## config.mk

```make
export PLATFORM = ihp-sg13g2
export DESIGN_NAME = bp_fe_dual_issue_queue
export DESIGN_NICKNAME = d
export VERILOG_FILES = /design/src/rtl/bp_fe_dual_issue_queue.sv
export SDC_FILE = /design/constraint.sdc
export NUM_CORES = 1
export LEC_CHECK = 0
export BUFFER_PORTS_ARGS = -buffer_cell sg13g2_buf_2
export CAP_MARGIN = 40
export CORE_AREA = 30 30 520 523
export CTS_CLUSTER_SIZE = 4
export DETAILED_ROUTE_END_ITERATION = 6
export DIE_AREA = 0 0 550 553
export SLEW_MARGIN = 20
export SYNTH_ARGS = -nofsm -noshare
export SYNTH_HDL_FRONTEND = slang
export SYNTH_SLANG_ARGS = --single-unit
```

## constraint.sdc

```tcl
create_clock -name clk_i -period 1.37 [get_ports clk_i]
set_input_delay 0.0685 -clock clk_i [delete_from_list [all_inputs] [get_ports clk_i]]
set_output_delay 0.0685 -clock clk_i [all_outputs]
set_load 0.02 [all_outputs]
```

## src/rtl/bp_fe_dual_issue_queue.sv

```systemverilog
// Dual-issue FE queue: circular buffer filled one packet per cycle by FE fetch,
// presenting up to the two oldest packets per cycle to the BE scheduler.
module bp_fe_dual_issue_queue #(
   parameter int fe_queue_width_p = 128,
   parameter int els_p            = 8
) (
   input  logic                              clk_i,
   input  logic                              reset_n_i,
   input  logic [fe_queue_width_p-1:0]       enq_pkt_i,
   input  logic                              enq_solo_i,
   input  logic                              enq_v_i,
   output logic                              enq_ready_o,
   input  logic                              flush_i,
   output logic [fe_queue_width_p-1:0]       fe_queue1_o,
   output logic [fe_queue_width_p-1:0]       fe_queue2_o,
   output logic                              fe_queue_v1_o,
   output logic                              fe_queue_v2_o,
   input  logic                              fe_queue_ready_i,
   output logic [$clog2(els_p+1)-1:0]        count_o
);

   localparam int ptr_w = $clog2(els_p);
   localparam int cnt_w = $clog2(els_p+1);

   // Handshakes: an enqueue is taken when enq_v_i & enq_ready_o (unless flushed);
   // every slot presented valid is consumed when fe_queue_ready_i is high.
   logic [fe_queue_width_p-1:0] pkt_mem [els_p];
   logic [els_p-1:0]            solo_mem;

   logic [ptr_w-1:0] rptr, wptr, rptr_p1;
   logic [cnt_w-1:0] count, count_next;
   logic             acc_enq;
   logic [1:0]       ndeq;

   assign rptr_p1       = rptr + ptr_w'(1);
   assign enq_ready_o   = (count != cnt_w'(els_p));
   assign fe_queue_v1_o = (count != '0);
   // A solo entry in either head position keeps slot 2 empty.
   assign fe_queue_v2_o = (count >= cnt_w'(2)) & ~solo_mem[rptr] & ~solo_mem[rptr_p1];
   assign fe_queue1_o   = pkt_mem[rptr];
   assign fe_queue2_o   = pkt_mem[rptr_p1];
   assign count_o       = count;

   assign acc_enq    = enq_v_i & enq_ready_o;
   assign ndeq       = fe_queue_ready_i ? ({1'b0, fe_queue_v1_o} + {1'b0, fe_queue_v2_o}) : 2'd0;
   assign count_next = count + cnt_w'(acc_enq) - cnt_w'(ndeq);

   always_ff @(posedge clk_i or negedge reset_n_i) begin
      if (!reset_n_i) begin
         rptr  <= '0;
         wptr  <= '0;
         count <= '0;
      end else if (flush_i) begin
         rptr  <= '0;
         wptr  <= '0;
         count <= '0;
      end else begin
         rptr  <= rptr + ptr_w'(ndeq);
         if (acc_enq) wptr <= wptr + ptr_w'(1);
         count <= count_next;
      end
   end

   // Storage is left unreset; outputs are only meaningful under their valids.
   always_ff @(posedge clk_i) begin
      if (acc_enq && !flush_i) begin
         pkt_mem[wptr]  <= enq_pkt_i;
         solo_mem[wptr] <= enq_solo_i;
      end
   end

endmodule
```

==> flow_metrics.py, run 1 <==
metrics = {
    "clock_network": {
        "insertion_delay_ps": 440,
        "clk_path_buf_depth": 4,
        "clockRootBuffer": "buf_16",
        "cts_buffers": 342,
        "cts_tree": "done",
        "htree_levels": 6,
        "cts_sinks": 1042,
        "path_clk_slew_ps": 20,
    },
    "setup_path": {
        "worstReg2RegStart": "count_o[3]",
        "r2r_end": "pkt_mem[1][116]",
        "cp_max_fo": 8,
        "start_kind": "flop",
        "worst_ep_required_time_ps": 1300,
        "end_kind": "primary output",
        "crit_chain": "buf_8 -> nand2_2 -> xnor2_1 -> buf_2 -> buf_8 -> buf_8 -> buf_4 -> mux4_1 -> buf_4",
        "cp_top_family": "buffers and inverters",
        "crit_buf_inv": 6,
        "r2r_setup_slack_ps": -140,
        "crit_top_cell": "buf_8",
        "worstSetupPathType": "reg2out",
        "r2r_cells": 8,
        "cpMaxStageDelayCell": "dfrbpq_2",
        "max_stage_delay_ps": 200,
        "crit_start": "rptr[1]",
        "arrival_ps": 1650,
    },
    "sta": {
        "fin_crit_ps": 1723,
        "finalCritPeriodShare_pct": 125.7,
        "maxSlewHeadroom_pct": 87.19,
        "slew_viol_final": 0,
        "drv_fanout": 1,
        "setup_violations": 431,
        "finalSetupTns_ps": -75820,
        "worst_hold_slack_ps": 255.6,
        "fin_skew_ps": 18.70,
        "layout_setup_ws_ps": -352.7,
        "tightest_slew_ps": 321.2,
        "rsz0062_at_grt": "yes",
        "fmax_ghz": 0.5805,
        "hold_viol": 0,
    },
    "drt": {
        "drt-vias-per-instance": 5.906,
        "ant_nets": 0,
        "first_pass_iters": 5,
        "wire_per_inst_um": 36.45,
        "vias": 34173,
        "drt-total-wl_mm": 210.9,
        "route.detailed.drc": 0,
        "drt_iter0_markers": 1350,
    },
    "grt": {
        "grt_max_degree": 17,
        "grt_use_total_pct": 8.788,
        "antenna_found_initial": 0,
        "gr-total-overflow": 0,
        "grt_pass1_vias": 38001,
        "grt_pass1_wl_mm": 307.8,
    },
    "power_and_ir_drop": {
        "p_per_area_nw_per_um2": 994.3,
        "ir_drop_mv": 24.28,
        "total_power_mw": 135.8,
        "leakagePower_nw": 7954,
    },
    "placed_design": {
        "dp_cells": 5259,
        "gp_congestion": 0.5293,
        "hpwl_mm": 158.1,
        "placed_cell_area_um2": 114600,
        "portBuffers": 396,
        "post-place-ws_ps": -560.8,
    },
    "status": {
        "failed_checks": "max-fanout violations, negative setup slack",
        "status": "finished with violations",
    },
    "layout": {
        "instances_no_fill": 5786,
        "fillers": 11354,
        "drive_gt1_share_pct": 21.86,
        "fin_util_pct": 56.78,
        "layout_commonest_cell": "mux2_1",
        "fin_nets": 5903,
        "area_delta_synth_final_pct": 36.57,
        "layout_common_cells": "1712 x mux2_1, 1039 x dfrbpq_1, 1032 x tiehi",
        "postLayoutCellArea_um2": 136600,
        "antenna_cells": 0,
    },
    "synthesis": {
        "yosys.area_share.simple_pct": 0.9632,
        "avgSynthCellArea_um2": 27.14,
        "syn_inst": 3686,
        "synth_cell_types": 35,
        "syn_area_um2": 100000,
        "ys_seq_area_share_pct": 51.03,
        "synth-compound-area-share_pct": 1.037,
        "synth_comb_area_leader": "multiplexers",
        "muxShareOfSynthArea_pct": 41.39,
        "synth_xor_area_share_pct": 0.05804,
        "yosysWarnings": 1,
        "ys_ff_latch": 1042,
    },
    "floorplanning": {
        "die_y_um": 553,
        "tapCellCount": 0,
        "initial_core_util_pct": 41.58,
        "num_io_pins": 397,
        "rows": 130,
        "core_um2": 240600,
        "die_x_um": 550,
        "die-area_um2": 304200,
    },
    "job": {
        "cap_violations": 0,
    },
    "worst_hold_path": {
        "hold_class": "in2async",
    },
}
where the power goes:
group          internal (mW)  switching, mW  total, mW
clock                   37.8           13.4       51.2
sequential              47.4           2.09       49.5
combinational           20.6           14.6       35.2
total                    106           30.1        136
Yosys cell counts (all sizes together):
| master | number | area, um2 |
|---|---|---|
| a21o | 3 | 38.10 |
| a21oi | 29 | 268.5 |
| a221oi | 3 | 43.55 |
| a22oi | 24 | 260.4 |
| and2 | 2 | 18.14 |
| and4 | 1 | 14.52 |
| buf | 423 | 5469 |
| dfrbpq | 1042 | 51050 |
| inv | 8 | 45.36 |
| mux2 | 1736 | 31500 |
| mux4 | 260 | 9907 |
| nand2 | 33 | 239.5 |
| nand2b | 2 | 23.59 |
| nand3 | 6 | 54.43 |
| nand3b | 1 | 12.70 |
| nand4 | 5 | 54.43 |
| nor2 | 15 | 112.5 |
| nor2b | 31 | 284.9 |
| nor3 | 2 | 18.14 |
| nor4 | 6 | 108.9 |
| o21ai | 47 | 426.4 |
| or2 | 1 | 9.072 |
| or3 | 1 | 12.70 |
| tiehi | 1 | 7.258 |
| xnor2 | 4 | 58.06 |
cell families after synthesis:
| group | count (synthesis) |
|---|---|
| buffers and inverters | 431 |
| xor gates and xnor gates | 4 |
| and+or+nand+nor | 106 |
| AOI/OAI and AO/OA | 106 |
| DFF | 1042 |
| other | 1 |
| muxes | 1996 |
flip-flops by register name (all words and copies together), names as in the netlist:
name      flops
pkt_mem    1024
rptr          3
solo_mem      8
count_o       4
wptr          3
area by class of cell:
cell class | count | area (um2) | share of cell area, %
clock buffers | 360 | 16220 | 11.87
clock inverters | 1 | 7.258 | 0.005312
inverters | 8 | 50.80 | 0.03719
multi-input cells | 2212 | 43560 | 31.88
flip-flops and latches | 1042 | 51050 | 37.37
tie cells | 1032 | 7490 | 5.482
repair buffers | 1131 | 18240 | 13.35
what timing repair did:
| item | CTS | global route |
|---|---|---|
| endpoints found under the setup margin | 544 | 1029 |
| resized for setup | 269 | 137 |
| setup buffers | 5 | 30 |
| hold buffers | 133 | 0 |
| hold endpoints to repair | 1044 | 0 |
| pin swaps | 1 | 4 |
routing by layer:
layer   track usage (%)  wire length [um]  vias up
Metal1                -                 -    18043
Metal2            20.36            110100    15912
Metal3            15.20             99280      218
Metal4          0.04487              1559        0
Metal5                0                 0        -
worst max path at each step:
stage                     slack [ps]                to  cells past startpoint
final                           -350  fe_queue2_o[127]                      9
after global routing            -560   fe_queue1_o[73]                      8
after CTS                       -510  fe_queue2_o[127]                      9
after detailed placement        -560   fe_queue2_o[21]                      8
after global placement          -160     pkt_mem[1][5]                      8
after floorplan                   20   pkt_mem[1][110]                     10
worst register-to-register path: cells and delay by family (launching register included):
family | cells | stage delay [ps]
buffers and inverters | 3 | 440
muxes | 1 | 140
DFF | 1 | 180
AOI/OAI and AO/OA | 1 | 110
and+or+nand+nor | 3 | 510
No activity file was read; power rests on OpenSTA's default activity.
==> run 2, diff against run 1 <==
--- a/config.mk
+++ b/config.mk
@@ -7,10 +7,10 @@
 export LEC_CHECK = 0
 export BUFFER_PORTS_ARGS = -buffer_cell sg13g2_buf_2
 export CAP_MARGIN = 40
-export CORE_AREA = 30 30 520 523
+export CORE_AREA = 17 17 464 556
 export CTS_CLUSTER_SIZE = 4
 export DETAILED_ROUTE_END_ITERATION = 6
-export DIE_AREA = 0 0 550 553
+export DIE_AREA = 0 0 481 573
 export SLEW_MARGIN = 20
 export SYNTH_ARGS = -nofsm -noshare
 export SYNTH_HDL_FRONTEND = slang
==> run 2 against run 1 <==
  * The run still ends with max-fanout violations, negative setup slack unresolved
  * Clock skew is 6.0 ps lower
  * Critical path depth stayed put
  * Via count is 1.5% higher
  * Combinational power is 14% higher
  * Non-clock buffer count is 97 higher
  * Register-to-register slack better by 20 ps
  * Sequential share of layout area is 1.8 points lower
  * Cell count is 1.7% higher
  * Highest routed layer unchanged
==> flow_metrics.py, run 2 (same netlist as run 1, synthesis figures left out) <==
metrics = {
    "status": {
        "status": "finished with violations",
        "failed_checks": "max-fanout violations, negative setup slack",
    },
    "clock_network": {
        "htree_levels": 6,
        "clockRootBuffer": "buf_16",
        "path_clk_slew_ps": 20,
        "insertion_delay_ps": 440,
        "cts_sinks": 1042,
        "cts_buffers": 342,
        "clk_path_buf_depth": 4,
        "cts_tree": "done",
    },
    "sta": {
        "fin_crit_ps": 1677,
        "layout_setup_ws_ps": -306.9,
        "tightest_slew_ps": 274.3,
        "finalCritPeriodShare_pct": 122.4,
        "rsz0062_at_grt": "yes",
        "slew_viol_final": 0,
        "fin_skew_ps": 12.72,
        "drv_fanout": 1,
        "fmax_ghz": 0.5963,
        "hold_viol": 0,
        "worst_hold_slack_ps": 226.3,
        "setup_violations": 467,
        "maxSlewHeadroom_pct": 89.06,
    },
    "layout": {
        "largest_register": "pkt_mem",
        "instances_no_fill": 5883,
        "fillers": 10708,
        "drive_gt1_share_pct": 23.80,
        "antenna_cells": 0,
        "largest_reg_flops": 1024,
        "layout_common_cells": "1695 x mux2_1, 1038 x dfrbpq_1, 1032 x tiehi",
        "area_delta_synth_final_pct": 43.47,
        "fin_nets": 6000,
        "layout_commonest_cell": "mux2_1",
        "postLayoutCellArea_um2": 143500,
        "register_area_um2": 51050,
        "multi_input_area_um2": 43730,
    },
    "grt": {
        "gr-total-overflow": 0,
        "grt_use_total_pct": 9.482,
        "grt_pass1_wl_mm": 305.2,
        "grt_pass1_vias": 38264,
        "grt_max_degree": 17,
        "antenna_found_initial": 1,
    },
    "drt": {
        "drt_iter0_markers": 1520,
        "first_pass_iters": 4,
        "drt-vias-per-instance": 5.895,
        "drt-total-wl_mm": 208.3,
        "ant_nets": 0,
        "route.detailed.drc": 0,
        "vias": 34681,
        "wire_per_inst_um": 35.41,
    },
    "power_and_ir_drop": {
        "leakagePower_nw": 7699,
        "ir_drop_mv": 19.02,
        "p_per_area_nw_per_um2": 980.3,
    },
    "setup_path": {
        "cp_max_fo": 4,
        "end_kind": "primary output",
        "arrival_ps": 1610,
        "r2r_setup_slack_ps": -120,
        "worst_ep_required_time_ps": 1300,
        "start_kind": "flop",
        "worstSetupPathType": "reg2out",
    },
    "placed_design": {
        "dp_cells": 5247,
        "portBuffers": 396,
        "gp_congestion": 0.5142,
        "hpwl_mm": 148.1,
        "placed_cell_area_um2": 115000,
    },
    "floorplanning": {
        "num_io_pins": 397,
        "die_y_um": 573,
        "rows": 142,
        "core_um2": 239600,
        "die-area_um2": 275600,
        "tapCellCount": 0,
        "initial_core_util_pct": 41.75,
        "die_x_um": 481,
    },
    "job": {
        "cap_violations": 0,
    },
    "worst_hold_path": {
        "hold_class": "in2async",
    },
}
[run 2: cell count changes in the layout (fill, tap and decap cells not counted), moves of 11 or more]
cell     before   now
mux2_2       24    41
a21oi_1      22     9
mux2_1     1712  1695
nor2b_2       4    15
a21oi_2       7    20
buf_4       133    86
nor2b_1      27    16
buf_2       389   307
buf_8       261   332
buf_1       142   156
buf_16      433   573
[run 2: worst paths after layout]
kind	from	to	depth (start not counted)
setup reg to reg	rptr[1]	count_o[0]	8
max in group asynchronous	reset_n_i	rptr[0]	3
hold reg to reg	pkt_mem[1][29]	pkt_mem[1][29]	1
hold / removal	reset_n_i	count_o[2]	2
setup / recovery	rptr[1]	fe_queue_v2_o	9
min in group clk_i	enq_pkt_i[112]	pkt_mem[4][112]	3
[run 2: per-layer routing]
metal,GRT usage [%],up-vias,wire (um)
Metal1,-,18249,-
Metal4,0.01490,0,1894
Metal5,0,-,0
Metal2,23.04,16155,114800
Metal3,15.52,277,91660
[run 2: critical path, cell delays in order, from the launching register on]
cell,delay (ps)
dfrbpq_2,200
buf_8,90
buf_8,80
mux4_1,220
mux2_1,130
or3_1,190
buf_8,100
inv_4,30
buf_8,60
buf_8,70
[run 2: power breakdown]
group	switching (mW)	internal (mW)	total (mW)
Sequential	2.06	47.4	49.4
Clock	13.5	37.8	51.3
Combinational	15.1	24.9	40.0
[run 2: stage by stage]
stage / setup TNS, ps / setup WS (ps) / power, mW / util, %
after floorplan: 0 / 19.37 / 69.44 / -
after global placement: -13580 / -122.9 / 80.48 / 47.98
after detailed placement: -15370 / -151.7 / 80.79 / 47.98
after CTS: -102400 / -462.5 / 139.0 / 58.30
after global routing: -169240 / -544.9 / 145.0 / 59.89
final: -69380 / -306.9 / 140.7 / 59.89
[run 2: cell type report]
class	instances	share of cell area (%)
Clock buffer	360	11.30
Clock inverter	1	0.005057
Inverter	8	0.03666
Multi-Input combinational cell	2212	30.47
Sequential cell	1042	35.57
Tie cell	1032	5.219
Timing Repair Buffer	1228	17.39
[run 2: timing repair]
item | 4_1_cts | 5_1_grt
setup buffers | 54 | 96
hold endpoints to repair | 1044 | 0
setup endpoints to repair | 673 | 992
hold buffers | 134 | 0
resized for setup | 536 | 264
pin swaps | 19 | 28
==> run 3, diff against run 2 <==
--- a/config.mk
+++ b/config.mk
@@ -11,6 +11,7 @@
 export CTS_CLUSTER_SIZE = 4
 export DETAILED_ROUTE_END_ITERATION = 6
 export DIE_AREA = 0 0 481 573
+export SKIP_LAST_GASP = 1
 export SLEW_MARGIN = 20
 export SYNTH_ARGS = -nofsm -noshare
 export SYNTH_HDL_FRONTEND = slang
==> run 3 against run 2 <==
  * The flow still finishes with violations (max-fanout violations, negative setup slack)
  * Clock power is essentially flat
  * Combinational power about the same
  * Clock-buffer cell count stayed put
  * Via count about the same
  * Sequential share of layout area is essentially flat
  * Non-clock buffer count did not move
  * Sequential power about the same
  * Critical endpoint unchanged
  * Largest cell class unchanged
  * Highest routed layer unchanged
==> flow_metrics.py, run 3 (same netlist as run 1, synthesis figures left out) <==
metrics = {
    "drt": {
        "ant_nets": 0,
        "first_pass_iters": 4,
        "vias": 34698,
        "drt-vias-per-instance": 5.898,
        "drt-total-wl_mm": 208.3,
        "wire_per_inst_um": 35.41,
        "route.detailed.drc": 0,
        "drt_iter0_markers": 1510,
    },
    "setup_path": {
        "cp_max_fo": 4,
        "r2r_setup_slack_ps": -120,
        "arrival_ps": 1610,
        "worstSetupPathType": "reg2out",
        "start_kind": "flop",
        "end_kind": "primary output",
        "worst_ep_required_time_ps": 1300,
    },
    "sta": {
        "fmax_ghz": 0.5964,
        "tightest_slew_ps": 274.3,
        "setup_violations": 467,
        "layout_setup_ws_ps": -306.7,
        "drv_fanout": 1,
        "finalSetupTns_ps": -69500,
        "maxSlewHeadroom_pct": 89.06,
        "finalCritPeriodShare_pct": 122.4,
        "worst_hold_slack_ps": 226.0,
        "rsz0062_at_grt": "yes",
        "slew_viol_final": 0,
        "fin_skew_ps": 12.61,
        "fin_crit_ps": 1677,
        "hold_viol": 0,
    },
    "floorplanning": {
        "die_x_um": 481,
        "core_um2": 239600,
        "tapCellCount": 0,
        "rows": 142,
        "initial_core_util_pct": 41.75,
        "num_io_pins": 397,
        "die-area_um2": 275600,
        "die_y_um": 573,
    },
    "clock_network": {
        "htree_levels": 6,
        "insertion_delay_ps": 440,
        "cts_sinks": 1042,
        "cts_buffers": 342,
        "clockRootBuffer": "buf_16",
        "cts_tree": "done",
        "clk_path_buf_depth": 4,
        "path_clk_slew_ps": 20,
    },
    "grt": {
        "grt_pass1_wl_mm": 305.2,
        "grt_use_total_pct": 9.482,
        "gr-total-overflow": 0,
        "grt_max_degree": 17,
        "grt_pass1_vias": 38264,
        "antenna_found_initial": 1,
    },
    "layout": {
        "antenna_cells": 0,
        "area_delta_synth_final_pct": 43.45,
        "fin_util_pct": 59.89,
        "fin_nets": 6000,
        "largest_register": "pkt_mem",
        "layout_commonest_cell": "mux2_1",
        "largest_reg_flops": 1024,
        "postLayoutCellArea_um2": 143500,
        "drive_gt1_share_pct": 23.78,
        "fillers": 10712,
        "instances_no_fill": 5883,
        "layout_common_cells": "1695 x mux2_1, 1038 x dfrbpq_1, 1032 x tiehi",
    },
    "placed_design": {
        "hpwl_mm": 148.1,
        "placed_cell_area_um2": 115000,
        "gp_congestion": 0.5142,
        "dp_cells": 5247,
        "portBuffers": 396,
        "post-place-ws_ps": -151.7,
    },
    "status": {
        "status": "finished with violations",
        "failed_checks": "max-fanout violations, negative setup slack",
    },
    "power_and_ir_drop": {
        "total_power_mw": 140.6,
        "p_per_area_nw_per_um2": 980.1,
        "ir_drop_mv": 19.02,
        "leakagePower_nw": 7699,
    },
    "job": {
        "cap_violations": 0,
    },
    "worst_hold_path": {
        "hold_class": "in2async",
    },
}
==> run 3: changes by cell type in the layout (fill, tap and decap cells not counted) <==
cell,change
buf_8,-1
buf_1,+1
==> run 3: path summary, 6_finish.rpt <==
path | startpoint | to | depth (start not counted)
max | rptr[1] | fe_queue_v2_o | 9
min | reset_n_i | count_o[2] | 2
max reg2reg | rptr[1] | count_o[0] | 8
min reg2reg | pkt_mem[1][29] | pkt_mem[1][29] | 1
max in group asynchronous | reset_n_i | rptr[0] | 3
min in group clk_i | enq_pkt_i[112] | pkt_mem[4][112] | 3
==> run 3: cell type report <==
cell class              instances  area [um2]  area share [%]
clock buffers                 360       16220           11.30
clock inverters                 1       7.258        0.005058
inverters                       8       52.62         0.03667
multi-input cells            2212       43730           30.48
flip-flops and latches       1042       51050           35.58
tie cells                    1032        7490           5.220
repair buffers               1228       24940           17.38
==> run 3: report_power, final <==
part           internal (mW)  switching [mW]
clock                   37.8            13.5
combinational           24.9            15.1
sequential              47.4            2.07
total                    110            30.6
==> run 3: repair_timing <==
action,4_1_cts,5_1_grt
gates resized for setup,536,262
setup endpoints to repair,673,992
gates cloned,0,0
hold buffers,134,0
setup buffers,54,96
pin swaps,19,28
hold endpoints to repair,1044,0
==> run 3: per-layer routing <==
metal | global-route usage, % | vias to the layer above | routed length [um]
Metal1 | - | 18248 | -
Metal2 | 23.04 | 16166 | 114700
Metal3 | 15.52 | 284 | 91670
Metal4 | 0.01490 | 0 | 2015
Metal5 | 0 | - | 0
==> run 3: worst max-delay path, stage by stage, from the launching register on <==
cell      delay (ps)
dfrbpq_2         200
buf_8             90
buf_8             80
mux4_1           220
mux2_1           130
or3_1            190
buf_8            100
inv_4             30
buf_8             60
buf_8             70
